**src/rtl/enc_pkg.sv**
```systemverilog
// Shared constants, size codes and scheduler state encoding for the
// turbo-encoder ping-pong bank scheduler.
package enc_pkg;

  localparam int unsigned K_SMALL     = 1056;
  localparam int unsigned K_LARGE     = 6144;
  localparam int unsigned LEN_W       = 13;
  localparam int unsigned CNT_W       = 16;
  localparam int unsigned ACK_TIMEOUT = 4;
  localparam int unsigned TMR_W       = $clog2(ACK_TIMEOUT + 1);

  localparam logic SIZE_SMALL = 1'b0;
  localparam logic SIZE_LARGE = 1'b1;

  typedef enum logic [2:0] {
    IDLE     = 3'd0,
    ISSUE    = 3'd1,
    WAIT_ACK = 3'd2,
    RUN      = 3'd3,
    RELEASE  = 3'd4
  } sched_state_t;

  // Block length in bits for a size code.
  function automatic logic [LEN_W-1:0] size_to_len(input logic size);
    return (size == SIZE_LARGE) ? LEN_W'(K_LARGE) : LEN_W'(K_SMALL);
  endfunction

endpackage

```
**src/rtl/enc_bank_tracker.sv**
```systemverilog
// Ping-pong bank bookkeeping: write/read pointers, occupancy flags,
// per-bank size codes and the sticky overflow flag.
module enc_bank_tracker
  import enc_pkg::*;
(
  input  logic       clock,
  input  logic       aclr,
  input  logic       wr_done,
  input  logic       wr_size,
  input  logic       rel,
  output logic       wr_bank,
  output logic       wr_ready,
  output logic       rd_ptr,
  output logic [1:0] bank_full,
  output logic       rd_full_c,
  output logic       rd_size_c,
  output logic       err_ovf
);

  logic [1:0] size_q;
  logic [1:0] full_next;
  logic       accept_c;
  logic       wr_ptr_next;
  logic       rd_ptr_next;

  assign accept_c    = wr_done & wr_ready;
  assign rd_full_c   = bank_full[rd_ptr];
  assign rd_size_c   = size_q[rd_ptr];
  assign wr_ptr_next = wr_bank ^ accept_c;
  assign rd_ptr_next = rd_ptr ^ rel;

  // A write and a release always target different banks, so both apply.
  always_comb begin
    full_next = bank_full;
    if (accept_c) full_next[wr_bank] = 1'b1;
    if (rel)      full_next[rd_ptr]  = 1'b0;
  end

  always_ff @(posedge clock or posedge aclr) begin
    if (aclr) begin
      bank_full <= 2'b00;
      size_q    <= 2'b00;
      wr_bank   <= 1'b0;
      rd_ptr    <= 1'b0;
      wr_ready  <= 1'b1;
      err_ovf   <= 1'b0;
    end else begin
      bank_full <= full_next;
      wr_bank   <= wr_ptr_next;
      rd_ptr    <= rd_ptr_next;
      wr_ready  <= ~full_next[wr_ptr_next];
      if (accept_c) size_q[wr_bank] <= wr_size;
      if (wr_done && !wr_ready) err_ovf <= 1'b1;
    end
  end

endmodule

```
**src/rtl/enc_bank_scheduler.sv**
```systemverilog
// Issues code blocks from the two-bank input buffer to the turbo encoder:
// start pulse, ack supervision, completion wait and bank release.
module enc_bank_scheduler
  import enc_pkg::*;
(
  input  logic             clock,
  input  logic             aclr,
  input  logic             wr_done,
  input  logic             wr_size,
  output logic             wr_bank,
  output logic             wr_ready,
  input  logic             enc_ready,
  input  logic             enc_done,
  output logic             enc_start,
  output logic             enc_bank,
  output logic             enc_size,
  output logic [LEN_W-1:0] enc_len,
  output logic [1:0]       bank_full,
  output logic             busy,
  output logic [CNT_W-1:0] blocks_done,
  output logic             err_ovf,
  output logic             err_proto
);

  sched_state_t     state;
  sched_state_t     state_next;
  logic [TMR_W-1:0] tmr;
  logic [TMR_W-1:0] tmr_next;
  logic [CNT_W-1:0] blocks_next;
  logic             err_proto_next;
  logic             rel_c;
  logic             rd_ptr;
  logic             rd_full_c;
  logic             rd_size_c;

  enc_bank_tracker u_tracker (
    .clock     (clock),
    .aclr      (aclr),
    .wr_done   (wr_done),
    .wr_size   (wr_size),
    .rel       (rel_c),
    .wr_bank   (wr_bank),
    .wr_ready  (wr_ready),
    .rd_ptr    (rd_ptr),
    .bank_full (bank_full),
    .rd_full_c (rd_full_c),
    .rd_size_c (rd_size_c),
    .err_ovf   (err_ovf)
  );

  // Next-state, ack timer, completion counter and protocol error.
  always_comb begin
    state_next     = state;
    tmr_next       = tmr;
    blocks_next    = blocks_done;
    err_proto_next = err_proto;
    rel_c          = 1'b0;
    case (state)
      IDLE: begin
        if (rd_full_c && enc_ready) state_next = ISSUE;
      end
      ISSUE: begin
        state_next = WAIT_ACK;
        tmr_next   = '0;
      end
      WAIT_ACK: begin
        if (!enc_ready) begin
          state_next = RUN;
        end else if (tmr == TMR_W'(ACK_TIMEOUT - 1)) begin
          state_next     = ISSUE;
          err_proto_next = 1'b1;
        end else begin
          tmr_next = tmr + TMR_W'(1);
        end
      end
      RUN: begin
        if (enc_done) state_next = RELEASE;
      end
      RELEASE: begin
        rel_c      = 1'b1;
        state_next = IDLE;
        if (blocks_done != {CNT_W{1'b1}}) blocks_next = blocks_done + CNT_W'(1);
      end
      default: state_next = IDLE;
    endcase
    if (enc_done && (state != RUN)) err_proto_next = 1'b1;
  end

  // enc_bank/enc_size track the read bank, which cannot move until RELEASE.
  always_ff @(posedge clock or posedge aclr) begin
    if (aclr) begin
      state       <= IDLE;
      tmr         <= '0;
      enc_start   <= 1'b0;
      busy        <= 1'b0;
      blocks_done <= '0;
      err_proto   <= 1'b0;
      enc_bank    <= 1'b0;
      enc_size    <= SIZE_SMALL;
      enc_len     <= LEN_W'(K_SMALL);
    end else begin
      state       <= state_next;
      tmr         <= tmr_next;
      enc_start   <= (state_next == ISSUE);
      busy        <= (state_next != IDLE);
      blocks_done <= blocks_next;
      err_proto   <= err_proto_next;
      enc_bank    <= rd_ptr;
      enc_size    <= rd_size_c;
      enc_len     <= size_to_len(rd_size_c);
    end
  end

endmodule

```
**config.mk**
```make
export PLATFORM = asap7
export DESIGN_NAME = enc_bank_scheduler
export DESIGN_NICKNAME = d
export VERILOG_FILES = /design/src/rtl/enc_pkg.sv /design/src/rtl/enc_bank_tracker.sv /design/src/rtl/enc_bank_scheduler.sv
export SDC_FILE = /design/constraint.sdc
export NUM_CORES = 1
export LEC_CHECK = 0
export BUFFER_PORTS_ARGS = -buffer_cell BUFx3_ASAP7_75t_R
export CORE_ASPECT_RATIO = 0.7
export CORE_UTILIZATION = 55
export CORNER = WC
export CTS_CLUSTER_DIAMETER = 30
export CTS_CLUSTER_SIZE = 10
export DETAILED_ROUTE_END_ITERATION = 8
export GPL_TIMING_DRIVEN = 0
export PLACE_DENSITY = 0.8
export SYNTH_ARGS = -nofsm -noshare
export SYNTH_HDL_FRONTEND = slang
export SYNTH_HIERARCHICAL = 1
export SYNTH_MINIMUM_KEEP_SIZE = 0
export SYNTH_SLANG_ARGS = --single-unit
```
**constraint.sdc**
```tcl
# times in ps, capacitances in fF
create_clock -name clock -period 620 [get_ports clock]
set_clock_uncertainty 10 [all_clocks]
set_input_delay 124 -clock clock [delete_from_list [all_inputs] [get_ports clock]]
set_output_delay 124 -clock clock [all_outputs]
set_load 3 [all_outputs]
```
# Yosys cells after proc, flatten, opt, wreduce, memory -nomap -nowiden

Index checks and enable logic that the tools add are counted.

Add/subtract/negate cells: 2
Bitwise operators: 7
Reductions and logical operators: 15
Equality and inequality tests: 10
Multiplexer cells: 27
Magnitude comparators: 5

Operators with widths:

| operator                                                                     | number |
|---|---|
| 3-bit 2-to-1 mux                                                             | 6 |
| 16-bit by 1-bit adder with 16-bit output, second input constant              | 1 |
| 16-bit inequality test, second input constant                                | 1 |
| 1-bit 2-to-1 mux                                                             | 13 |
| 13-bit 2-to-1 mux                                                            | 1 |
| 3-bit case mux with 4 select lines                                           | 1 |
| 3-bit by 2-bit == test with 1-bit output, second input constant              | 3 |
| 2-bit nonzero test                                                           | 4 |
| 3-bit by 1-bit == test with 1-bit output, second input constant              | 2 |
| 1-bit by 2-bit less-than comparator with 1-bit output, second input constant | 3 |
| 3-bit case mux with 2 select lines                                           | 1 |
| 3-bit AND reduction                                                          | 2 |
| 1-bit logical AND                                                            | 5 |
| 2-bit 2-to-1 mux                                                             | 2 |
| 2-bit inequality test, second input constant                                 | 2 |
| 3-bit by 1-bit adder with 3-bit output, second input constant                | 1 |
| 3-bit == test, second input constant                                         | 1 |
| 3-bit zero test                                                              | 1 |
| 3-bit by 2-bit inequality test with 1-bit output, second input constant      | 1 |
| 3-bit nonzero test                                                           | 1 |
| 2-bit bitwise AND                                                            | 1 |
| 2-bit bitwise mux                                                            | 1 |
| 1-bit demux with 1-bit select                                                | 2 |
| 1-bit >= comparator, second input constant                                   | 2 |
| other kinds (7)                                                              | 8 |

Flip-flop bits (word level): 48

# Logic depth before layout (Yosys ltp)

Gate-level depths: netlist of the first run.

Word-level depth: 11
Mapped depth: 7
Gate-level depth less buffers: 6

# By module

Netlist of the first run, hierarchy kept.

By module, submodules not included:

| module             | area each (µm²) | cells an instance | instances | seq. area each (µm²) |
|---|---|---|---|---|
| enc_bank_scheduler | 22.089          | 156               | 1         | 10.614 |
| enc_bank_tracker   | 6.124           | 39                | 1         | 3.033 |

# Worst setup path after synthesis of the first run

No wires, ideal clock.

Path type: register -> register
From: register blocks_done[2]
To: register blocks_done[14]
Slack: 163.4 ps
Setup time: 38.8 ps
Required time: 571.2 ps
Arrival: 407.8 ps
Cell stages (with the launch flop): 6
Cell sequence: DFFASRHQNx1 -> OR5x1 -> OR5x1 -> BUFx6f -> OR5x1 -> XNOR2x1

Cells in the longest elaborated chain, start to end: 2
Elaborated cells between the ends (all ways): 3

RTL lines:

| what                                                                                             | RTL line                  | text |
|---|---|---|
| start, declared                                                                                  | enc_bank_scheduler.sv:20  | `output logic [CNT_W-1:0] blocks_done,` |
| start signal, assigned                                                                           | enc_bank_scheduler.sv:106 | `blocks_done <= blocks_next;` |
| parallel branches: the longest is 2 deep, another holds 16-bit by 1-bit adder with 16-bit output | -                         |  |

Several ways; the timed one is not identified.
A chain may end at the register's enable or synchronous reset.

# Worst setup path in the final report of the first run

From: register blocks_done[0]
To: register blocks_done[9]

The elaborated chain is that of the path after synthesis.

==> out/metrics.yaml, run 1 <==
timing:
  slew_viol_final: 0
  fin_hold_ws_ps: 36.0
  grt_setup_unrepaired: "false"
  min_period_ps: 480
  maxClockFrequency_ghz: 2.08
  tns_ps: 0
  timing.final.ws_setup_ps: 140
  period_share_pct: 77.4
  hold_viol: 0
  slew_headroom_pct: 64.8
  setup_violations: 0
  tightest_slew_ps: 113
setup_path:
  arrival_ps: 520
  cp-start-kind: "flop"
  crit_end: "blocks_done[9]$_DFFE_PP0P_"
  critPathKind: "flop to flop"
  worstPathMaxFanout: 9
  crit_path_end_kind: "flop"
  cp_cell_sequence: "OR5x1 > OR5x1 > BUFx6f > OR5x1 > XNOR2x1"
  cp_common_cell: "OR5x1"
  r2r-start: "blocks_done[0]$_DFFE_PP0P_"
  r2r_setup_slack_ps: 140
  critPathSlowestCell: "DFFASRHQNx1"
  cp.required_ps: 660
  crit_start: "blocks_done[0]$_DFFE_PP0P_"
  r2r-end: "blocks_done[9]$_DFFE_PP0P_"
  slowest_delay_ps: 129
  r2r_cells: 5
pwr:
  internal_power_uw: 123
  sw_frac_of_total_pct: 39.8
  p_leak_nw: 392
  power.density_nw_per_um2: 5790
  p_switching_uw: 81.4
  ir_drop_v: 0.00308
  power_uw: 205
  seqPwrFrac_pct: 36.7
  clkPwrFrac_pct: 15.3
  combPwrFrac_pct: 48.0
synth:
  synth-seq-area-share_pct: 48.4
  synthCells: 195
  synth_top_flop_cell: "DFFASRHQNx1"
  syn_area_sq_um: 28.2
  yosysUniqueCellTypes: 33
  async_reset_ff_share_pct: 100
  ys_ff_latch: 36
  yosys_warnings: 33
  synth.avg_cell_area_sq_um: 0.145
route:
  drt-total-wl_um: 472
  wire_per_inst_um: 1.46
  routed-wl-m3_um: 209
  via_per_inst: 6.01
  drcViolationCount: 0
  routed-via-count: 1942
  m2Wirelength_um: 182
  antenna_left: 0
  m4WireLength_um: 64
  drt_iter0_drc: 25
  drt_pass1_iterations: 2
cts:
  cts.sinks: 36
  cts_setup_buffers: 0
  cts_max_path_buffers: 2
  numCtsBuffers: 5
  cts_tree: "done"
  insertion_delay_ps: 79
  postCtsHoldBufs: 0
  htreeDepth: 2
  cts_resized: 0
  path_clk_slew_ps: 56
  cts_root_buffer: "BUFx2"
status:
  status: "finished clean"
placed_design:
  port_buffers: 35
  placed_cells: 315
  place.gp.congestion: 0.521
  placed_cell_area_sq_um: 34.6
  pre_cts_slack_ps: 150
  hpwl_um: 377
final_layout:
  nNetsFinal: 286
  final_cells: 323
  drive_gt1_share_pct: 33.5
  stdcell_area_sq_um: 35.3
  synthToLayoutAreaGrowth_pct: 25.3
  diodes: 0
  utilization_pct: 73.1
die:
  die_h_um: 7.99
  core-area_sq_um: 48.4
  start_util_pct: 58.3
  num_rows: 21
  fp.dieW_um: 10.6
  dieArea_sq_um: 84.4
  io_pins: 45
global_routing:
  grt_pass1_vias: 1722
  grtUsageTotal_pct: 6.94
  gr-total-overflow: 0
  grt_first_pass_wirelength_um: 780
  grt_max_degree: 21
flow_run:
  cap_viol_max_count: 0
min_path:
  hp-class: "primary input to asynchronous set/reset pin"
==> cell usage after synthesis (2+ instances only) <==
master	number	area, sq um
OR2x2	3	0.262
OA21x2	12	1.22
OR4x1	9	0.919
DFFASRHQNx1	36	13.6
XNOR2x2	7	1.12
AOI21x1	4	0.467
INVx1	38	1.66
AO21x1	5	0.437
AND2x2	3	0.262
NAND2x1	6	0.525
TIEHIx1	2	0.0875
AND4x1	3	0.306
OAI21x1	5	0.583
OR3x1	11	0.962
AOI22x1	3	0.437
OR5x1	5	0.583
INVx2	2	0.117
AND5x1	3	0.350
NOR2x1	7	0.612
XNOR2x1	4	0.700
BUFx2	15	1.09
==> routing by layer <==
metal	track usage [%]	vias to the layer above	share of wire, %
M2	17.9	1017	39
M5	1.73	0	3.4
M7	0	-	0
M1	-	745	-
M3	11.8	149	44
M6	0	0	0
M4	3.20	31	14
==> registers in the layout, indices dropped and copies added (netlist names), 2 cells and up <==
name                 count
blocks_done             16
enc_len                  2
state                    3
tmr                      3
u_tracker/bank_full      2
u_tracker/size_q         2
==> layout by cell type, fill, tap and decap left out, types with 2 or more instances in the layout <==
cell         netlist  final
NOR2x1             7      7
BUFx3              0     35
AOI22x1            3      3
AND2x2             3      3
NAND2x1            6      6
TIEHIx1            2     36
AOI21x1            4      4
INVx2              2      3
BUFx12f            1      2
AND5x1             3      3
OR3x1             11     11
OR4x1              9      9
OA21x2            12     12
INVx1             38     37
XNOR2x1            4      4
DFFASRHQNx1       36     36
OR5x1              5      5
BUFx2             15     20
AO21x1             5      5
OR2x2              3      3
XNOR2x2            7      7
TIELOx1            1      9
AND4x1             3      3
OAI21x1            5      5
==> worst min-delay path by stage <==
stage	end	cells past startpoint	slack (ps)
2_1_floorplan	tmr[2]$_DFFE_PP0P_	1	70
3_3_place_gp	tmr[2]$_DFFE_PP0P_	1	74
3_5_place_dp	tmr[2]$_DFFE_PP0P_	1	75
4_1_cts	enc_len[11]$_DFF_PP0_	2	35
5_1_grt	enc_len[11]$_DFF_PP0_	2	30
6_report	enc_len[11]$_DFF_PP0_	2	36
==> power groups by stage <==
stage,Sequential [mW],Clock (mW),Combinational (mW)
6_report,0.0751,0.0314,0.0981
3_5_place_dp,0.0765,0,0.0984
5_1_grt,0.0761,0.0334,0.103
3_3_place_gp,0.0763,0,0.0968
2_1_floorplan,0.0750,0,0.0766
4_1_cts,0.0751,0.0319,0.0985
==> final cells by class <==
type,instances,area [sq um]
Sequential cell,36,13.6
Fill cell,266,13.0
Multi-Input combinational cell,98,11.0
Timing Repair Buffer,36,3.32
Tie cell,45,1.97
Inverter,41,1.94
Buffer,17,1.50
Tap cell,42,1.22
Clock buffer,6,0.569
Clock inverter,2,0.160
==> logic make-up after synthesis <==
| kind of cell | Yosys count | synth area share (%) |
|---|---|---|
| other cells | 3 | 0.465 |
| simple gates | 54 | 19.1 |
| compound gates | 33 | 13.5 |
| xor+xnor | 11 | 6.46 |
| buf+inv | 58 | 12.1 |
| flops | 36 | 48.4 |
==> worst max-delay path: cells and delay by family (launching register included) <==
family / cells / cell delay [ps]
and+or+nand+nor: 3 / 253
DFF: 1 / 129
buffers and inverters: 1 / 37
xor gates and xnor gates: 1 / 21
No activity file was read; power rests on OpenSTA's default activity.
==> run 2: changes to the inputs <==
Settings changed: ABC_AREA from default to 1, PLACE_DENSITY 0.8 to 0.79.
Clock period 620 ps to 450 ps, I/O delays scaled along.
==> run 2 against run 1 <==
Net effect:
- final area rose by 14%
- combinational power rose by 52%
- largest cell class is now multi-input gates
- largest power group unchanged
- global-route usage rose by 0.074 points
- routed wire length increased by 2.1%
==> out/metrics.yaml, run 2 <==
status:
  status: "finished clean"
global_routing:
  m4_usage_pct: 2.84  # -0.36 points
  grt_first_pass_wirelength_um: 837  # +7.3%
  grt-busiest-layer: "M2"
  use_m2_pct: 15.6  # -2.3 points
  gr-total-overflow: 0  # unchanged
  grtUsageTotal_pct: 7.02  # +0.074 points
  grt_max_degree: 21  # unchanged
  use_m3_pct: 13.4  # +1.6 points
  grt_pass1_vias: 1916  # +11%
die:
  core-area_sq_um: 56.3  # +16%
  dieArea_sq_um: 93.5  # +11%
  fp.dieW_um: 11.1  # +5.4%
  die_h_um: 8.40  # +5.0%
  io_pins: 45  # unchanged
  num_rows: 23  # +9.5%
  start_util_pct: 57.0  # -1.3 points
setup_path:
  cp-start-kind: "flop"
  crit_path_end_kind: "flop"
  worstPathMaxFanout: 10  # +1
  critPathSlowestCell: "DFFASRHQNx1"
  critPathKind: "flop to flop"
  critical_path.top_delay_family: "simple AND/OR/NAND/NOR gates"
  arrival_ps: 468  # -51 ps
  worst-path-buf-inv: 1  # unchanged
  slowest_delay_ps: 124  # -5 ps
  cp_cell_sequence: "NOR3x1 > NAND2x1 > NOR2x2 > AOI21x1 > BUFx4f > NAND2x1 > OAI21x1"
  cp.required_ps: 486  # -174 ps
  cp_common_cell: "NAND2x1"
synth:
  synth.avg_cell_area_sq_um: 0.139  # -3.8%
  yosys_warnings: 33  # unchanged
  synth.top_cell.area_share_pct: 42.5  # -5.9 points
  post-synth-top-count-cell: "INVx1"
  async_reset_ff_share_pct: 100  # unchanged
  yosys-top-cells-area: "DFFASRHQNx1, OAI21x1, XOR2x2"
  yosysUniqueCellTypes: 31  # -6.1%
  synth-seq-area-share_pct: 42.5  # -5.9 points
  synthCells: 231  # +18%
  syn_area_sq_um: 32.1  # +14%
  yosys.area.top_type: "DFFASRHQNx1"
  ys_ff_latch: 36  # unchanged
  synth_top_flop_cell: "DFFASRHQNx1"
  synth_commonest_cells: "INVx1, DFFASRHQNx1, OAI21x1"
route:
  drt_iter0_drc: 17  # -32%
  drt_pass1_iterations: 2  # unchanged
  drcViolationCount: 0  # unchanged
  via_per_inst: 5.45  # -9.3%
  wire_per_inst_um: 1.29  # -12%
  drt-total-wl_um: 482  # +2.1%
  antenna_left: 0  # unchanged
  routed-via-count: 2039  # +5.0%
min_path:
  hp-class: "primary input to flop"
final_layout:
  largest_reg_flops: 16  # unchanged
  drive_gt1_share_pct: 33.8  # +0.39 points
  final_cells: 374  # +16%
  synthToLayoutAreaGrowth_pct: 25.3  # about the same
  diodes: 0  # unchanged
  nNetsFinal: 334  # +17%
  regMostFlops: "blocks_done"
  layout_commonest_cell: "INVx1"
  fillers: 314  # +18%
  reg_top3: "blocks_done x16, state x3, tmr x3"
  layout_common_cells: "INVx1, BUFx3, DFFASRHQNx1, TIEHIx1, BUFx2"
pwr:
  power_uw: 293  # +43%
  seqPwrFrac_pct: 34.0  # -2.7 points
  power.density_nw_per_um2: 7270  # +26%
  p_switching_uw: 123  # +51%
  ir_drop_v: 0.00329  # +6.8%
  combPwrFrac_pct: 50.8  # +2.8 points
  sw_frac_of_total_pct: 42.0  # +2.2 points
  p_leak_nw: 457  # +17%
  clkPwrFrac_pct: 15.2  # about the same
  internal_power_uw: 169  # +38%
timing:
  maxClockFrequency_ghz: 2.31  # +11%
  slew_headroom_pct: 64.6  # -0.21 points
  setup_violations: 0  # unchanged
  grt_setup_unrepaired: "false"
  fin_hold_ws_ps: 27.2  # -8.83 ps
  min_period_ps: 432  # -47.5 ps
  hold_viol: 0  # unchanged
  tightest_slew_ps: 113  # +0.683 ps
  period_share_pct: 96.0  # +19 points
  slew_viol_final: 0  # unchanged
  tns_ps: 0  # unchanged
cts:
  htreeDepth: 2  # unchanged
  cts_max_path_buffers: 2  # unchanged
  cts.sinks: 36  # unchanged
  cts_tree: "done"
  cts_root_buffer: "BUFx2"
  insertion_delay_ps: 77  # about the same
  numCtsBuffers: 5  # unchanged
  path_clk_slew_ps: 51  # -5 ps
placed_design:
  place.gp.congestion: 0.528  # +1.3%
  hpwl_um: 383  # +1.5%
  placed_cells: 355  # +13%
  port_buffers: 35  # unchanged
flow_run:
  cap_viol_max_count: 0  # unchanged
## run 2: worst paths after layout
check	from	endpoint	slack (ps)	cells after the start
hold reg to reg	tmr[2]$_DFFE_PP0P_	tmr[2]$_DFFE_PP0P_	71	1
min in group asynchronous	aclr	enc_len[11]$_DFF_PP0_	31	3
setup / recovery	blocks_done[7]$_DFFE_PP0P_	blocks_done[2]$_DFFE_PP0P_	18	7
hold / removal	wr_done	u_tracker/err_ovf$_DFFE_PP0P_	27	2
setup reg to reg	blocks_done[7]$_DFFE_PP0P_	blocks_done[2]$_DFFE_PP0P_	18	7
max in group asynchronous	aclr	tmr[1]$_DFFE_PP0P_	314	4
## run 2: routing by layer
metal / vias up / part of all wire [%] / routed length, um
M1: 822 / - / -
M2: 1077 / 40 / 192
M3: 113 / 45 / 218
M4: 27 / 11 / 51
M5: 0 / 4.1 / 20
M6: 0 / 0 / 0
M7: - / 0 / 0
## run 2: power groups by stage
stage	registers, mW	logic [mW]	clock network (mW)
finish	0.0995	0.149	0.0444
floorplan	0.101	0.115	0
global route	0.101	0.157	0.0472
CTS	0.0995	0.149	0.0449
detailed placement	0.103	0.145	0
global placement	0.102	0.143	0
## run 2: stage by stage
step | cell area (sq um) | util (%) | setup slack, ps
after global placement | 38.4 | 68.2 | -31.1
after floorplan | 34.0 | - | 1.04
after CTS | 39.8 | 70.6 | 0.419
after global routing | 40.3 | 71.5 | 0.0839
after detailed placement | 38.7 | 68.7 | -35.1
final | 40.3 | 71.5 | 17.8
## run 2: area by class of cell
class                   instances  area, sq um  area share [%]
tie cells                      45         1.97            4.89
well taps                      46         1.34            3.33
clock buffers                   7        0.714            1.77
inverters                      52         2.45            6.08
multi-input cells             123         14.4            35.8
repair buffers                 48         4.20            10.4
flip-flops and latches         36         13.6            33.9
plain buffers                  17         1.55            3.84
## run 2: worst register-to-register path: stages (launching register included)
cell,delay [ps]
DFFASRHQNx1,124
NOR3x1,44
NAND2x1,45
NOR2x2,34
AOI21x1,48
BUFx4f,58
NAND2x1,24
OAI21x1,14
## run 2: cells by family after synthesis
| logic type | Yosys count | share of synthesized area [%] |
|---|---|---|
| other cells | 3 | 0.408 |
| compound gates | 36 | 13.0 |
| flops | 36 | 42.5 |
| simple gates | 70 | 23.4 |
| xor+xnor | 17 | 8.48 |
| buf+inv | 69 | 12.3 |
## run 2: timing repair
| item | 4_1_cts | 5_1_grt |
|---|---|---|
| resized for setup | 0 | 0 |
| hold buffers | 0 | 1 |
| endpoints found under the setup margin | 10 | 14 |
| pin swaps | 1 | 1 |
| setup buffers | 5 | 6 |
| endpoints found under the hold margin | 0 | 3 |
==> run 3: changes to the inputs <==
Settings changed: MAX_ROUTING_LAYER from default to M5, REMOVE_ABC_BUFFERS from default to 1, TNS_END_PERCENT from default to 30.
==> run 3 against run 2 <==
Net effect:
- final area down 4.6%
- sequential share of layout area up 1.6 points
- flip-flop and latch count unchanged
- die area unchanged
- via count down 4.1%
- first-iteration DRC count up 120%
- hold slack worse by 6.7 ps
- global-route usage up 1.7 points
==> out/metrics.yaml, run 3 (synthesis gave the netlist of run 2 again) <==
final_layout:
  layout_common_cells: "INVx1, DFFASRHQNx1, TIEHIx1"
  largest_reg_flops: 16  # unchanged
  layout_commonest_cell: "INVx1"
  final_cells: 354  # -5.3%
  stdcell_area_sq_um: 38.4  # -4.6%
  drive_gt1_share_pct: 29.5  # -4.3 points
  synthToLayoutAreaGrowth_pct: 19.5
  diodes: 0  # unchanged
  nNetsFinal: 313  # -6.3%
  reg_top3: "blocks_done x16, state x3, tmr x3"
  regMostFlops: "blocks_done"
  utilization_pct: 68.2  # -3.3 points
timing:
  slew_viol_final: 0  # unchanged
  min_period_ps: 432  # +0.0331 ps
  timing.final.ws_setup_ps: 17.8  # -0.0331 ps
  grt_setup_unrepaired: "true"
  period_share_pct: 96.0  # about the same
  fin_hold_ws_ps: 20.4  # -6.73 ps
  maxClockFrequency_ghz: 2.31  # about the same
  slew_headroom_pct: 64.4  # -0.14 points
  setup_violations: 0  # unchanged
  tns_ps: 0  # unchanged
  hold_viol: 0  # unchanged
  tightest_slew_ps: 114  # +0.461 ps
placed_design:
  placed_cell_area_sq_um: 37.1  # -4.1%
  hpwl_um: 375  # -2.1%
  place.gp.congestion: 0.557  # +5.5%
  placed_cells: 338  # -4.8%
  pre_cts_slack_ps: -129  # -94.0 ps
  port_buffers: 35  # unchanged
global_routing:
  grt_max_degree: 20  # -4.8%
  grt_pass1_vias: 1812  # -5.4%
  grtUsageTotal_pct: 8.68  # +1.7 points
  gr-total-overflow: 0  # unchanged
  grt_first_pass_wirelength_um: 782  # -6.6%
setup_path:
  critical_path.top_delay_family: "simple AND/OR/NAND/NOR gates"
  worst-path-buf-inv: 1  # unchanged
  cp-start-kind: "flop"
  cp_cell_sequence: "NOR3x1 > NAND2x1 > NOR2x2 > AOI21x1 > BUFx6f > NAND2x1 > OAI21x1"
  r2r_setup_slack_ps: 18  # about the same
  crit_path_end_kind: "flop"
  slowest_delay_ps: 142  # +18 ps
  cp.required_ps: 490  # +3 ps
  cp_common_cell: "NAND2x1"
  arrival_ps: 472  # +3 ps
  crit_start: "blocks_done[6]$_DFFE_PP0P_"
  r2r-end: "blocks_done[2]$_DFFE_PP0P_"
  worstPathMaxFanout: 12  # +2
  cp.depth: 7  # unchanged
  r2r-start: "blocks_done[6]$_DFFE_PP0P_"
  critPathSlowestCell: "DFFASRHQNx1"
  r2r_cells: 7  # unchanged
  critPathKind: "flop to flop"
route:
  drt-total-wl_um: 476  # -1.2%
  drt_pass1_iterations: 2  # unchanged
  via_per_inst: 5.52  # +1.3%
  m4WireLength_um: 38  # -25%
  routed-wl-m3_um: 220  # +0.92%
  drcViolationCount: 0  # unchanged
  wire_per_inst_um: 1.34  # +4.3%
  m2Wirelength_um: 199  # +3.6%
  antenna_left: 0  # unchanged
  routed-via-count: 1955  # -4.1%
  drt_iter0_drc: 37  # +20
pwr:
  ir_drop_v: 0.00331  # +0.64%
  p_leak_nw: 412  # -9.9%
  power.density_nw_per_um2: 7240  # -0.42%
  power_uw: 278  # -5.0%
die:
  die_h_um: 8.40  # unchanged
  fp.dieW_um: 11.1  # unchanged
  num_rows: 23  # unchanged
  core-area_sq_um: 56.3  # unchanged
  start_util_pct: 57.0  # unchanged
  io_pins: 45  # unchanged
  dieArea_sq_um: 93.5  # unchanged
flow_run:
  cap_viol_max_count: 0  # unchanged
min_path:
  hp-start: "wr_done"
  hold_end: "u_tracker/err_ovf$_DFFE_PP0P_"
  min_path_cells: 2  # unchanged
  hp-class: "primary input to flop"
cts:
  numCtsBuffers: 5  # unchanged
  cts_root_buffer: "BUFx2"
  cts.sinks: 36  # unchanged
  htreeDepth: 2  # unchanged
  cts_max_path_buffers: 2  # unchanged
  cts_tree: "done"
  path_clk_slew_ps: 61  # +10 ps
  insertion_delay_ps: 82  # +5 ps
status:
  status: "finished clean"
[run 3: worst reg2reg max path, stage by stage (launching register included)]
cell and delay [ps]:
DFFASRHQNx1 142, NOR3x1 45, NAND2x1 46, NOR2x2 34, AOI21x1 39, BUFx6f 46, NAND2x1 25, OAI21x1 14
[run 3: layout make-up]
cell class / count / area, sq um
multi-input combinational: 123 / 14.4
sequential: 36 / 13.6
tap: 46 / 1.34
clock buffer: 5 / 0.365
timing repair buffer: 44 / 3.95
inverter: 52 / 2.45
fill: 319 / 17.9
tie: 45 / 1.97
clock inverter: 3 / 0.277
[run 3: per-layer routing]
layer | vias up | part of all wire (%) | global-route usage, %
M7 | - | 0 | -
M6 | 0 | 0 | -
M5 | 0 | 3.8 | 3.00
M4 | 26 | 8.0 | 2.24
M3 | 96 | 46 | 12.4
M2 | 1052 | 42 | 15.2
M1 | 781 | - | -
[run 3: what timing repair did]
action / CTS / global route
pin swaps: 2 / 0
endpoints found under the hold margin: 8 / 0
resized for setup: 4 / 0
endpoints found under the setup margin: 14 / 14
hold buffers: 1 / 0
setup buffers: 3 / 4
[run 3: power by group]
part	internal [mW]	total [mW]	switching (mW)
Clock	0.0121	0.0405	0.0284
Sequential	0.0841	0.102	0.0176
Combinational	0.0569	0.136	0.0786
[run 3: worst max path at each step]
stage	to	slack, ps
floorplan	blocks_done[7]$_DFFE_PP0P_	-79
global placement	blocks_done[7]$_DFFE_PP0P_	-123
detailed placement	blocks_done[7]$_DFFE_PP0P_	-129
CTS	blocks_done[4]$_DFFE_PP0P_	6
global route	blocks_done[2]$_DFFE_PP0P_	-3
finish	blocks_done[2]$_DFFE_PP0P_	18
